==> src/rtl/irq_ctrl_if.sv <==
// Register bus between device_mux and the interrupt controller slave port.
// Byte strobes qualify the access; ack is returned by the slave.
interface irq_ctrl_if;
    logic [15:0] data_write;
    logic [15:0] data_read;
    logic [7:0]  addr;
    logic        uds;
    logic        lds;
    logic        rw;
    logic        ack;

    modport master (
        output data_write, addr, uds, lds, rw,
        input  data_read, ack
    );

    modport slave (
        input  data_write, addr, uds, lds, rw,
        output data_read, ack
    );
endinterface

==> src/rtl/irq_ctrl.sv <==
// TG68 interrupt controller: latches peripheral requests, masks them, maps them to 68k levels
// and presents the highest active level on ipl_n. Registers sit behind a strobe/ack slave port.
module irq_ctrl #(
    parameter int unsigned NUM_SRC = 8
) (
    input  logic               clk,
    input  logic               reset,
    input  logic [NUM_SRC-1:0] irq_src,
    irq_ctrl_if.slave          bus,
    output logic [2:0]         ipl_n
);

    logic [NUM_SRC-1:0]      s1_q, s1_d, s2_q, s2_d, s3_q, s3_d;
    logic [NUM_SRC-1:0]      pending_q, pending_d;
    logic [NUM_SRC-1:0]      enable_q, enable_d;
    logic [NUM_SRC-1:0]      edge_mode_q, edge_mode_d;
    logic [NUM_SRC-1:0][2:0] prio_q, prio_d;
    logic                    ack_q, ack_d;
    logic [15:0]             data_read_q, data_read_d;
    logic [2:0]              lvl_q, lvl_d;

    logic               access, commit, wr, rd;
    logic [6:0]         word;
    logic [NUM_SRC-1:0] active, w1c, edge_set;
    logic [2:0]         win_idx, win_prio;
    logic [15:0]        prio_lo, prio_hi, rdata;
    logic               unused_bits;

    assign access = bus.uds | bus.lds;
    // The edge where ack goes 0->1 is the single commit point of an access.
    assign commit = access & ~ack_q;
    assign wr     = commit & ~bus.rw;
    assign rd     = commit & bus.rw;
    assign word   = bus.addr[7:1];

    assign unused_bits = ^{bus.addr[0], bus.data_write[15], bus.data_write[11],
                           bus.data_write[7], bus.data_write[3]};

    always_comb begin
        active = '0;
        for (int i = 0; i < NUM_SRC; i++) begin
            active[i] = pending_q[i] & enable_q[i] & (prio_q[i] != 3'd0);
        end
    end

    // Strict '>' keeps the lowest index on a priority tie.
    always_comb begin
        win_idx  = 3'd0;
        win_prio = 3'd0;
        for (int i = 0; i < NUM_SRC; i++) begin
            if (active[i] && (prio_q[i] > win_prio)) begin
                win_prio = prio_q[i];
                win_idx  = 3'(i);
            end
        end
    end

    always_comb begin
        prio_lo = '0;
        prio_hi = '0;
        for (int i = 0; i < 4; i++) begin
            prio_lo[4*i +: 3] = prio_q[i];
            prio_hi[4*i +: 3] = prio_q[i+4];
        end
    end

    always_comb begin
        rdata = '0;
        case (word)
            7'd0:    rdata[7:0] = pending_q;
            7'd1:    rdata[7:0] = enable_q;
            7'd2:    rdata[7:0] = edge_mode_q;
            7'd3:    rdata      = {win_prio != 3'd0, 12'd0, win_idx};
            7'd4:    rdata      = prio_lo;
            7'd5:    rdata      = prio_hi;
            default: rdata      = '0;
        endcase
    end

    always_comb begin
        s1_d        = irq_src;
        s2_d        = s1_q;
        s3_d        = s2_q;
        enable_d    = enable_q;
        edge_mode_d = edge_mode_q;
        prio_d      = prio_q;
        w1c         = '0;
        if (wr) begin
            case (word)
                7'd0: if (bus.lds) w1c = bus.data_write[7:0];
                7'd1: if (bus.lds) enable_d = bus.data_write[7:0];
                7'd2: if (bus.lds) edge_mode_d = bus.data_write[7:0];
                7'd4, 7'd5: begin
                    if (bus.lds) begin
                        prio_d[{word[0], 2'd0}] = bus.data_write[2:0];
                        prio_d[{word[0], 2'd1}] = bus.data_write[6:4];
                    end
                    if (bus.uds) begin
                        prio_d[{word[0], 2'd2}] = bus.data_write[10:8];
                        prio_d[{word[0], 2'd3}] = bus.data_write[14:12];
                    end
                end
                default: ;
            endcase
        end

        // Edge set is applied after W1C so a coincident new edge is not lost.
        edge_set = s2_q & ~s3_q;
        for (int i = 0; i < NUM_SRC; i++) begin
            pending_d[i] = edge_mode_q[i] ? ((pending_q[i] & ~w1c[i]) | edge_set[i]) : s2_q[i];
        end

        ack_d       = access;
        data_read_d = rd ? rdata : data_read_q;
        lvl_d       = win_prio;
    end

    always_ff @(posedge clk) begin
        if (reset) begin
            s1_q        <= '0;
            s2_q        <= '0;
            s3_q        <= '0;
            pending_q   <= '0;
            enable_q    <= '0;
            edge_mode_q <= '0;
            prio_q      <= '0;
            ack_q       <= 1'b0;
            data_read_q <= '0;
            lvl_q       <= 3'd0;
        end else begin
            s1_q        <= s1_d;
            s2_q        <= s2_d;
            s3_q        <= s3_d;
            pending_q   <= pending_d;
            enable_q    <= enable_d;
            edge_mode_q <= edge_mode_d;
            prio_q      <= prio_d;
            ack_q       <= ack_d;
            data_read_q <= data_read_d;
            lvl_q       <= lvl_d;
        end
    end

    assign bus.ack       = ack_q;
    assign bus.data_read = data_read_q;
    assign ipl_n         = ~lvl_q;

endmodule

==> src/flat_wrapper.sv <==
// flat-port wrapper written by rule: the top's interface ports become plain ports
module irq_ctrl_flat 
#(
    parameter int unsigned NUM_SRC = 8
)
  (clk, reset, irq_src, ipl_n, bus_data_write, bus_addr, bus_uds, bus_lds, bus_rw, bus_data_read, bus_ack);
  irq_ctrl_if bus_i ();
  input  logic clk;
  input  logic reset;
  input  logic [NUM_SRC-1:0] irq_src;
  output logic [2:0] ipl_n;
  input wire logic [$bits(bus_i.data_write)-1:0] bus_data_write;
  input wire logic [$bits(bus_i.addr)-1:0] bus_addr;
  input wire logic [$bits(bus_i.uds)-1:0] bus_uds;
  input wire logic [$bits(bus_i.lds)-1:0] bus_lds;
  input wire logic [$bits(bus_i.rw)-1:0] bus_rw;
  output wire logic [$bits(bus_i.data_read)-1:0] bus_data_read;
  output wire logic [$bits(bus_i.ack)-1:0] bus_ack;
  assign bus_i.data_write = bus_data_write;
  assign bus_i.addr = bus_addr;
  assign bus_i.uds = bus_uds;
  assign bus_i.lds = bus_lds;
  assign bus_i.rw = bus_rw;
  assign bus_data_read = bus_i.data_read;
  assign bus_ack = bus_i.ack;
  irq_ctrl #(.NUM_SRC(NUM_SRC)) u_core (.clk(clk), .reset(reset), .irq_src(irq_src), .bus(bus_i), .ipl_n(ipl_n));
endmodule
==> config.mk <==
export PLATFORM = asap7
export DESIGN_NAME = irq_ctrl_flat
export DESIGN_NICKNAME = d
export VERILOG_FILES = /design/src/rtl/irq_ctrl_if.sv /design/src/rtl/irq_ctrl.sv /design/src/flat_wrapper.sv
export SDC_FILE = /design/constraint.sdc
export NUM_CORES = 1
export LEC_CHECK = 0
export ABC_CLOCK_PERIOD_IN_PS = 800
export BUFFER_PORTS_ARGS = -buffer_cell BUFx2_ASAP7_75t_R
export CAP_MARGIN = 25
export CORE_ASPECT_RATIO = 0.5
export CORE_MARGIN = 1.5
export CORE_UTILIZATION = 59
export CORNER = TC
export DETAILED_ROUTE_END_ITERATION = 8
export GPL_TIMING_DRIVEN = 0
export MAX_ROUTING_LAYER = M5
export PLACE_DENSITY = 0.82
export SLEW_MARGIN = 20
export SYNTH_ARGS = -nofsm -noshare
export SYNTH_HDL_FRONTEND = slang
export SYNTH_SLANG_ARGS = --single-unit
==> constraint.sdc <==
# times in ps, capacitances in fF
create_clock -name clk -period 800 [get_ports clk]
set_input_delay 160 -clock clk [delete_from_list [all_inputs] [get_ports clk]]
set_output_delay 160 -clock clk [all_outputs]
set_load 2 [all_outputs]
==> impl_metrics.env, run 1 <==
export IMPL_status="finished clean"
export IMPL_clock_root_buffer="BUFx4_ASAP7_75t_R"
export IMPL_post_synth_main_area_contributors="DFFHQNx1_ASAP7_75t_R, OA211x2_ASAP7_75t_R, NAND2x1_ASAP7_75t_R"
export IMPL_share_of_cells_above_drive_strength_1=0.421
export IMPL_dominantRegCellSynth="DFFHQNx1_ASAP7_75t_R"
export IMPL_multi_input_gate_area_in_the_final_layout_um2=38.7
export IMPL_worst_ep_required_time_ps=856
export IMPL_synth_compound_area_share=0.328
export IMPL_filler_cell_count=598
export IMPL_post_synthesis_mean_instance_area_um2=0.134
export IMPL_final_min_clock_period_ps=718
export IMPL_cts_hold_buffers_added=0
export IMPL_worstReg2RegStart="u_core.prio_lo[2]"
export IMPL_placeableCoreArea_um2=111
export IMPL_totalNegativeSetupSlack_ps=0
export IMPL_timing_reg2reg_setup_slack_ps=82
export IMPL_synthesis_instances=520
export IMPL_detail_route_antenna_nets=0
export IMPL_number_of_global_route_vias_before_repair=4464
export IMPL_cts_max_path_buffers=2
export IMPL_worstSetupPathType="reg -> reg"
export IMPL_num_vias=5101
export IMPL_clk_pin_slew_worst_paths_ps=32
export IMPL_critical_path_most_common_cell="OA31x2_ASAP7_75t_R"
export IMPL_hold_path_endpoint="u_core.s2_q[3]"
export IMPL_place_port_buffers=51
export IMPL_top_level_ports=57
export IMPL_regToRegEndpoint="u_core.bus.data_read[0]"
export IMPL_setup_worst_path_start_class="register"
export IMPL_hpwl_um=1130
export IMPL_gpl_final_weighted_congestion=0.685
export IMPL_hp_class="reg -> reg"
export IMPL_cts_buffers=9
export IMPL_cp_max_stage_cell="DFFHQNx1_ASAP7_75t_R"
export IMPL_max_cap_violations=0
export IMPL_crit_buf_inv=0
export IMPL_synth_comb_area_leader="compound AO/OA/AOI/OAI gates"
export IMPL_synth_ff_latch_count=91
export IMPL_yosys_top_cells_count="DFFHQNx1_ASAP7_75t_R, NAND2x1_ASAP7_75t_R, OA211x2_ASAP7_75t_R"
export IMPL_critical_path_peak_fanout=10
export IMPL_worst_path_stages=18
export IMPL_p_leak_uw=0.0731
export IMPL_final_hold_viol_count=0
export IMPL_rsz0062_at_grt="false"
export IMPL_share_of_flip_flops_with_an_asynchronous_set_or_reset=0
export IMPL_floorplan_die_area_um2=196
export IMPL_synthAdderAreaFrac=0
export IMPL_most_numerous_cell_in_the_yosys_netlist="DFFHQNx1_ASAP7_75t_R"
export IMPL_vias_per_cell=7.96
export IMPL_drc=0
export IMPL_placedInstanceArea_um2=74.7
export IMPL_cts_repair_resized=0
export IMPL_cp_top_family="compound AO/OA/AOI/OAI gates"
export IMPL_report_final_slew_viol_count=0
export IMPL_yosys_warnings=1
export IMPL_detailedRoute_firstPassIterationCount=4
export IMPL_route_final_wire_length_um=1430
export IMPL_areaGrowthSynthToFinish_pct=11.5
export IMPL_syn_nets=557
export IMPL_yosys_cell_types_count=37
export IMPL_mappedNetlistArea_um2=69.4
export IMPL_ys_seq_area_frac=0.382
export IMPL_placement_rows=27
export IMPL_setup_violations_final=0
export IMPL_synth_xor_xnor_area_share=0
export IMPL_grt_start_max_net_pins=19
export IMPL_timing_hold_worst_path_depth=1
export IMPL_fin_total_pwr_uw=246
export IMPL_cp_startpoint="u_core.prio_lo[2]"
export IMPL_cp_arrival_ps=774
export IMPL_clk_latency_ps=67
export IMPL_initial_utilization=0.623
export IMPL_initialDrtViolationCount=92
export IMPL_max_slew_margin_vs_limit=0.773
export IMPL_wl_per_cell_um=2.23
export IMPL_synth_top_cell_by_area="DFFHQNx1_ASAP7_75t_R"
export IMPL_die_w_um=18.3
export IMPL_final_clock_period_utilization_by_the_worst_path=0.898
export IMPL_groute_usage_overall=0.116
export IMPL_global_route_overflow_total=0
export IMPL_tightestPinTransition_ps=72.7
export IMPL_end_kind="register"
export IMPL_cts_tree="done"
export IMPL_netlist_area_leader_share=0.382
export IMPL_post_route_cell_area_um2=77.4
export IMPL_cts_setup_buffers=0
export IMPL_crit_path_cell_trace="NOR3x2, AO21x1, AO31x2, AO32x1, AO221x1, OAI21x1, AOI221x1, OA31x2, AOI21x1, OA211x2, OA31x2, OA22x2, AO221x1, AND3x2, OA31x2, OA31x2, OA211x2, OA21x2"
export IMPL_synth_simple_area_share=0.229
export IMPL_timing_fmax_mhz=1390
export IMPL_wire_length_of_the_first_global_routing_pass_um=2260
export IMPL_h_tree_depth=3
export IMPL_fp_dieH_um=10.7
export IMPL_pre_cts_slack_ps=92.0
export IMPL_register_area_um2=26.5
export IMPL_worst_ir_drop_vdd_v=0.00124
export IMPL_rr_worst_depth=18
export IMPL_clock_sinks=91
export IMPL_power_density_nw_per_um2=3180
export IMPL_finalClockSkew_ps=4.54
export IMPL_timing_hold_worst_start="u_core.s1_q[3]"
export IMPL_number_of_diodes=0
export IMPL_post_route_setup_slack_ps=81.8
export IMPL_nets=619
export IMPL_cp_slowest_stage_delay_ps=85
-- routing by layer --
layer / routed length (um) / GRT usage / vias up
M1: - / - / 1976
M2: 584 / 0.221 / 2762
M3: 635 / 0.166 / 317
M4: 168 / 0.0273 / 46
M5: 40 / 0.0221 / 0
M6: 0 / - / 0
M7: 0 / - / -
-- placed cells by master, fill, tap and decap left out, types with 16 or more instances in the layout --
| cell | synthesis | routed |
|---|---|---|
| OA211x2_ASAP7_75t_R | 53 | 53 |
| AOI21x1_ASAP7_75t_R | 17 | 17 |
| OR2x2_ASAP7_75t_R | 17 | 17 |
| INVx1_ASAP7_75t_R | 42 | 42 |
| BUFx2_ASAP7_75t_R | 28 | 79 |
| AO21x1_ASAP7_75t_R | 24 | 24 |
| OA21x2_ASAP7_75t_R | 27 | 27 |
| AND2x2_ASAP7_75t_R | 20 | 20 |
| NAND2x1_ASAP7_75t_R | 58 | 58 |
| DFFHQNx1_ASAP7_75t_R | 91 | 91 |
| NOR2x1_ASAP7_75t_R | 29 | 29 |
| OR3x1_ASAP7_75t_R | 23 | 23 |
| OAI21x1_ASAP7_75t_R | 16 | 16 |
-- state kept, by name (all words and copies together) (netlist names) --
| register | cells |
|---|---|
| u_core.s2_q | 8 |
| u_core.s1_q | 8 |
| u_core.edge_mode_q | 8 |
| u_core.prio_lo | 12 |
| u_core.bus.ack | 1 |
| u_core.s3_q | 8 |
| u_core.lvl_q | 3 |
| u_core.bus.data_read | 15 |
| u_core.pending_q | 8 |
| u_core.enable_q | 8 |
| u_core.prio_hi | 12 |
-- cells by family (layout without fill, tap and decap cells) --
group / after synthesis / after routing
AO/OA/AOI/OAI: 182 / 182
AND/OR/NAND/NOR: 172 / 172
flip-flops: 91 / 91
buffers and inverters: 74 / 141
other: 1 / 1
-- worst max path at each step --
stage	to	slack [ps]
floorplan	u_core.bus.data_read[15]	133
global placement	u_core.bus.data_read[0]	98
detailed placement	u_core.bus.data_read[0]	92
CTS	u_core.bus.data_read[0]	88
global route	u_core.bus.data_read[0]	64
finish	u_core.bus.data_read[0]	82
-- where the power goes --
group	switching (uW)	leakage, uW	total (uW)	internal (uW)
registers	2.00	0.0201	139	137
clock network	55.4	0.00239	87.6	32.2
logic	10.7	0.0505	19.5	8.70
-- cell type report --
class / instances / share of cell area
Buffer: 29 / 0.0282
Clock buffer: 10 / 0.0145
Clock inverter: 6 / 0.0203
Inverter: 45 / 0.0260
Multi-Input combinational cell: 354 / 0.499
Sequential cell: 91 / 0.343
Tap cell: 54 / 0.0203
Tie cell: 1 / 0.000565
Timing Repair Buffer: 51 / 0.0480
-- metrics by stage --
step / cells / hold WS (ps) / util
after floorplan: 520 / 48.9 / -
after global placement: 625 / 49.1 / 0.671
after detailed placement: 625 / 49.5 / 0.671
after CTS: 641 / 45.0 / 0.695
after global routing: 641 / 45.6 / 0.695
final: 641 / 44.7 / 0.695
Note: power is estimated with default switching activity, not from simulation.
==> inputs of run 2 (changes only) <==
Settings changed: ABC_CLOCK_PERIOD_IN_PS 800 to 841, CORE_UTILIZATION 59 to 60, CTS_CLUSTER_SIZE set to 24, PLACE_DENSITY 0.82 to 0.83.
Clock period 800 ps to 841 ps, I/O delays scaled along.
==> impl_metrics.env, run 2 (same netlist as run 1, synthesis figures left out) <==
export IMPL_placedInstanceArea_um2=74.7
export IMPL_clk_latency_ps=68
export IMPL_finalClockSkew_ps=4.91
export IMPL_initialDrtViolationCount=111
export IMPL_rsz0062_at_grt="false"
export IMPL_placement_rows=27
export IMPL_max_slew_margin_vs_limit=0.771
export IMPL_worst_ir_drop_vdd_v=0.00116
export IMPL_detailedRoute_firstPassIterationCount=4
export IMPL_areaGrowthSynthToFinish_pct=11.2
export IMPL_groute_usage_overall=0.121
export IMPL_timing_fmax_mhz=1390
export IMPL_worstSetupPathType="reg -> reg"
export IMPL_end_kind="register"
export IMPL_swShare=0.278
export IMPL_cts_max_path_buffers=2
export IMPL_route_final_wire_length_um=1440
export IMPL_most_common_layout_cells="DFFHQNx1_ASAP7_75t_R, BUFx2_ASAP7_75t_R, NAND2x1_ASAP7_75t_R"
export IMPL_clk_pin_slew_worst_paths_ps=32
export IMPL_die_w_um=18.2
export IMPL_cp_max_stage_cell="DFFHQNx1_ASAP7_75t_R"
export IMPL_top_level_ports=57
export IMPL_share_of_cells_above_drive_strength_1=0.421
export IMPL_pre_cts_slack_ps=135
export IMPL_setup_violations_final=0
export IMPL_power_density_nw_per_um2=3040
export IMPL_initial_utilization=0.628
export IMPL_p_leak_uw=0.0731
export IMPL_dp_cells=625
export IMPL_floorplan_die_area_um2=193
export IMPL_report_final_slew_viol_count=0
export IMPL_power_net_switching_uw=65.3
export IMPL_detail_route_antenna_nets=0
export IMPL_h_tree_depth=3
export IMPL_number_of_standard_cells_in_the_final_layout_excluding_fillers=641
export IMPL_placeableCoreArea_um2=111
export IMPL_setup_worst_path_start_class="register"
export IMPL_nets=619
export IMPL_max_cap_violations=0
export IMPL_hpwl_um=1130
export IMPL_cts_repair_resized=0
export IMPL_final_hold_worst_slack_ps=46.4
export IMPL_cts_setup_buffers=0
export IMPL_largest_register_ffs=15
export IMPL_vias_per_cell=7.96
export IMPL_fp_dieH_um=10.6
export IMPL_wl_per_cell_um=2.25
export IMPL_num_vias=5100
export IMPL_number_of_global_route_vias_before_repair=4622
export IMPL_global_route_overflow_total=0
export IMPL_cts_buffers=9
export IMPL_cts_hold_buffers_added=0
export IMPL_crit_path_cell_trace="NOR3x2, AO21x1, AO31x2, AO32x1, AO221x1, OAI21x1, AOI221x1, OA31x2, AOI21x1, OA211x2, OA31x2, OA22x2, AO221x1, AND3x2, OA31x2, OA31x2, OA211x2, OA21x2"
export IMPL_comb_power_share=0.079
export IMPL_part_of_the_power_in_registers=0.564
export IMPL_critical_path_most_common_cell="OA31x2_ASAP7_75t_R"
export IMPL_cp_arrival_ps=776
export IMPL_critical_path_peak_fanout=10
export IMPL_clock_root_buffer="BUFx4_ASAP7_75t_R"
export IMPL_gpl_final_weighted_congestion=0.648
export IMPL_grt_start_max_net_pins=19
export IMPL_clock_sinks=91
export IMPL_cp_slowest_stage_delay_ps=86
export IMPL_hp_class="reg -> reg"
export IMPL_final_hold_viol_count=0
export IMPL_drc=0
export IMPL_final_min_clock_period_ps=719
export IMPL_post_route_setup_slack_ps=122
export IMPL_mostFrequentLayoutCell="DFFHQNx1_ASAP7_75t_R"
export IMPL_wire_length_of_the_first_global_routing_pass_um=2280
export IMPL_totalNegativeSetupSlack_ps=0
export IMPL_worst_ep_required_time_ps=897
export IMPL_internal_power_uw=169
export IMPL_power_share_clock=0.357
export IMPL_cts_tree="done"
export IMPL_tightestPinTransition_ps=73.4
export IMPL_place_port_buffers=51
export IMPL_number_of_diodes=0
export IMPL_status="finished clean"
export IMPL_post_route_cell_area_um2=77.2
export IMPL_final_clock_period_utilization_by_the_worst_path=0.855
[run 2: cell count changes in the layout (fill, tap and decap cells not counted), sizes merged]
cell | before | now
INV | 47 | 48
CKINVDC | 4 | 3
[run 2: worst max-delay path, delay by kind of cell, from the launching register on]
| kind | cells | cell delay [ps] |
|---|---|---|
| compound gates | 16 | 533 |
| flops | 1 | 86 |
| simple gates | 2 | 84 |
[run 2: final timing paths]
kind / from / to / slack [ps] / cells after the start
worst max register to register: u_core.prio_lo[2] / u_core.bus.data_read[0] / 122 / 18
worst min-delay path: u_core.s1_q[7] / u_core.s2_q[7] / 46 / 1
worst max-delay path: u_core.prio_lo[2] / u_core.bus.data_read[0] / 122 / 18
worst min register to register: u_core.s1_q[7] / u_core.s2_q[7] / 46 / 1
[run 2: area by class of cell]
type	instances	area, um2
multi-input combinational	354	38.7
fill	591	33.4
sequential	91	26.5
timing repair buffer	51	3.72
buffer	29	2.19
inverter	45	2.01
tap	54	1.57
clock inverter	6	1.39
clock buffer	10	1.12
tie	1	0.0437
[run 2: metrics by stage]
step / total power, uW / util
after floorplan: 149 / -
after global placement: 156 / 0.675
after detailed placement: 156 / 0.675
after CTS: 235 / 0.698
after global routing: 240 / 0.698
final: 235 / 0.698
[run 2: power groups by stage]
stage / clock network, uW / logic [uW] / registers (uW)
floorplan: 0 / 11.5 / 138
global placement: 0 / 18.2 / 138
detailed placement: 0 / 18.4 / 138
CTS: 84.3 / 18.5 / 132
global route: 87.8 / 19.4 / 132
finish: 83.8 / 18.5 / 132
[run 2: layer usage]
metal | up-vias | GRT usage | routed length (um)
M7 | - | - | 0
M5 | 0 | 0.0227 | 42
M4 | 49 | 0.0373 | 182
M3 | 342 | 0.172 | 639
M6 | 0 | - | 0
M1 | 1976 | - | -
M2 | 2733 | 0.222 | 578
==> inputs of run 3 (changes only) <==
Settings changed: PLACE_DENSITY 0.83 to 0.82.
==> impl_metrics.env, run 3 (same netlist as run 1, synthesis figures left out) <==
export IMPL_rsz0062_at_grt="false"
export IMPL_place_port_buffers=51
export IMPL_h_tree_depth=3
export IMPL_cp_max_stage_cell="DFFHQNx1_ASAP7_75t_R"
export IMPL_clk_latency_ps=68
export IMPL_critical_path_most_common_cell="OA31x2_ASAP7_75t_R"
export IMPL_max_cap_violations=0
export IMPL_comb_power_share=0.074
export IMPL_max_slew_margin_vs_limit=0.760
export IMPL_worst_path_stages=18
export IMPL_clk_pin_slew_worst_paths_ps=31
export IMPL_vias_per_cell=7.89
export IMPL_number_of_diodes=0
export IMPL_cts_hold_buffers_added=0
export IMPL_clock_sinks=91
export IMPL_top_level_ports=57
export IMPL_placeableCoreArea_um2=111
export IMPL_cp_arrival_ps=769
export IMPL_critical_path_peak_fanout=10
export IMPL_floorplan_die_area_um2=193
export IMPL_cp_slowest_stage_delay_ps=84
export IMPL_fp_dieH_um=10.6
export IMPL_detailedRoute_firstPassIterationCount=4
export IMPL_wl_per_cell_um=2.24
export IMPL_placedInstanceArea_um2=74.7
export IMPL_die_w_um=18.2
export IMPL_nets=619
export IMPL_number_of_global_route_vias_before_repair=4591
export IMPL_power_net_switching_uw=62.2
export IMPL_gpl_final_weighted_congestion=0.679
export IMPL_hpwl_um=1120
export IMPL_cts_repair_resized=0
export IMPL_cts_max_path_buffers=2
export IMPL_most_common_layout_cells="DFFHQNx1_ASAP7_75t_R, BUFx2_ASAP7_75t_R, NAND2x1_ASAP7_75t_R"
export IMPL_cp_top_family="compound AO/OA/AOI/OAI gates"
export IMPL_initialDrtViolationCount=115
export IMPL_timing_hold_worst_path_depth=1
export IMPL_worst_ep_required_time_ps=897
export IMPL_drc=0
export IMPL_timing_fmax_mhz=1400
export IMPL_power_share_clock=0.396
export IMPL_end_kind="register"
export IMPL_placement_rows=27
export IMPL_swShare=0.249
export IMPL_filler_cell_count=567
export IMPL_final_clock_period_utilization_by_the_worst_path=0.848
export IMPL_clock_root_buffer="BUFx4_ASAP7_75t_R"
export IMPL_cts_setup_buffers=0
export IMPL_power_density_nw_per_um2=3220
export IMPL_cts_tree="done"
export IMPL_route_final_wire_length_um=1440
export IMPL_post_route_cell_area_um2=77.7
export IMPL_largest_register_ffs=15
export IMPL_worstSetupPathType="reg -> reg"
export IMPL_share_of_cells_above_drive_strength_1=0.421
export IMPL_mostFrequentLayoutCell="DFFHQNx1_ASAP7_75t_R"
export IMPL_global_route_overflow_total=0
export IMPL_num_vias=5058
export IMPL_final_min_clock_period_ps=713
export IMPL_tightestPinTransition_ps=76.7
export IMPL_setup_worst_path_start_class="register"
export IMPL_hp_class="reg -> reg"
export IMPL_fin_total_pwr_uw=250
export IMPL_crit_buf_inv=0
export IMPL_groute_usage_overall=0.120
export IMPL_totalNegativeSetupSlack_ps=0
export IMPL_wire_length_of_the_first_global_routing_pass_um=2250
export IMPL_crit_path_cell_trace="NOR3x2, AO21x1, AO31x2, AO32x1, AO221x1, OAI21x1, AOI221x1, OA31x2, AOI21x1, OA211x2, OA31x2, OA22x2, AO221x1, AND3x2, OA31x2, OA31x2, OA211x2, OA21x2"
export IMPL_p_leak_uw=0.0739
export IMPL_final_hold_viol_count=0
export IMPL_initial_utilization=0.628
export IMPL_part_of_the_power_in_registers=0.530
export IMPL_status="finished clean"
export IMPL_internal_power_uw=188
export IMPL_rr_worst_depth=18
export IMPL_report_final_slew_viol_count=0
export IMPL_finalClockSkew_ps=5.23
export IMPL_detail_route_antenna_nets=0
export IMPL_grt_start_max_net_pins=18
export IMPL_cts_buffers=9
export IMPL_worst_ir_drop_vdd_v=0.00109
export IMPL_setup_violations_final=0
export IMPL_areaGrowthSynthToFinish_pct=11.9
-- run 3: through the flow --
step / worst slack, ps / utilization / hold slack (ps) / std cells
2_1_floorplan: 174 / - / 48.9 / 520
3_3_place_gp: 141 / 0.675 / 49.2 / 625
6_report: 128 / 0.702 / 44.9 / 641
5_1_grt: 111 / 0.702 / 44.5 / 641
4_1_cts: 132 / 0.702 / 44.9 / 641
3_5_place_dp: 136 / 0.675 / 49.5 / 625
-- run 3: power groups by stage --
stage          sequential [uW]  combinational [uW]  clock [uW]
2_1_floorplan              138                11.5           0
6_report                   132                18.5        99.0
5_1_grt                    132                19.4         103
3_5_place_dp               138                18.4           0
4_1_cts                    132                18.5        99.6
3_3_place_gp               138                18.2           0
-- run 3: path summary, 6_finish.rpt --
path,start,end,slack [ps]
max,u_core.prio_lo[2],u_core.bus.data_read[0],128
min,u_core.s1_q[3],u_core.s2_q[3],45
max reg2reg,u_core.prio_lo[2],u_core.bus.data_read[0],128
min reg2reg,u_core.s1_q[3],u_core.s2_q[3],45
-- run 3: cell type report --
| cell class | instances | area [um2] | area share |
|---|---|---|---|
| well taps | 54 | 1.57 | 0.0203 |
| plain buffers | 29 | 2.19 | 0.0281 |
| flip-flops and latches | 91 | 26.5 | 0.342 |
| clock inverters | 4 | 1.06 | 0.0137 |
| inverters | 45 | 2.01 | 0.0259 |
| multi-input cells | 354 | 38.7 | 0.497 |
| tie cells | 1 | 0.0437 | 0.000563 |
| clock buffers | 12 | 1.91 | 0.0246 |
| repair buffers | 51 | 3.72 | 0.0479 |
-- run 3: worst register-to-register path, stage delays in order, from the launching register on --
cell	delay, ps
DFFHQNx1_ASAP7_75t_R	84
NOR3x2_ASAP7_75t_R	44
AO21x1_ASAP7_75t_R	31
AO31x2_ASAP7_75t_R	25
AO32x1_ASAP7_75t_R	39
AO221x1_ASAP7_75t_R	43
OAI21x1_ASAP7_75t_R	24
AOI221x1_ASAP7_75t_R	37
OA31x2_ASAP7_75t_R	33
AOI21x1_ASAP7_75t_R	23
OA211x2_ASAP7_75t_R	39
OA31x2_ASAP7_75t_R	39
OA22x2_ASAP7_75t_R	35
AO221x1_ASAP7_75t_R	39
AND3x2_ASAP7_75t_R	39
OA31x2_ASAP7_75t_R	32
OA31x2_ASAP7_75t_R	43
OA211x2_ASAP7_75t_R	34
OA21x2_ASAP7_75t_R	20
-- run 3: metal layers --
layer / part of all wire / track usage / wire, um / vias to the layer above
M7: 0 / - / 0 / -
M4: 0.11 / 0.0257 / 158 / 43
M2: 0.41 / 0.229 / 592 / 2710
M5: 0.034 / 0.0265 / 49 / 0
M1: - / - / - / 1977
M6: 0 / - / 0 / 0
M3: 0.44 / 0.167 / 640 / 328
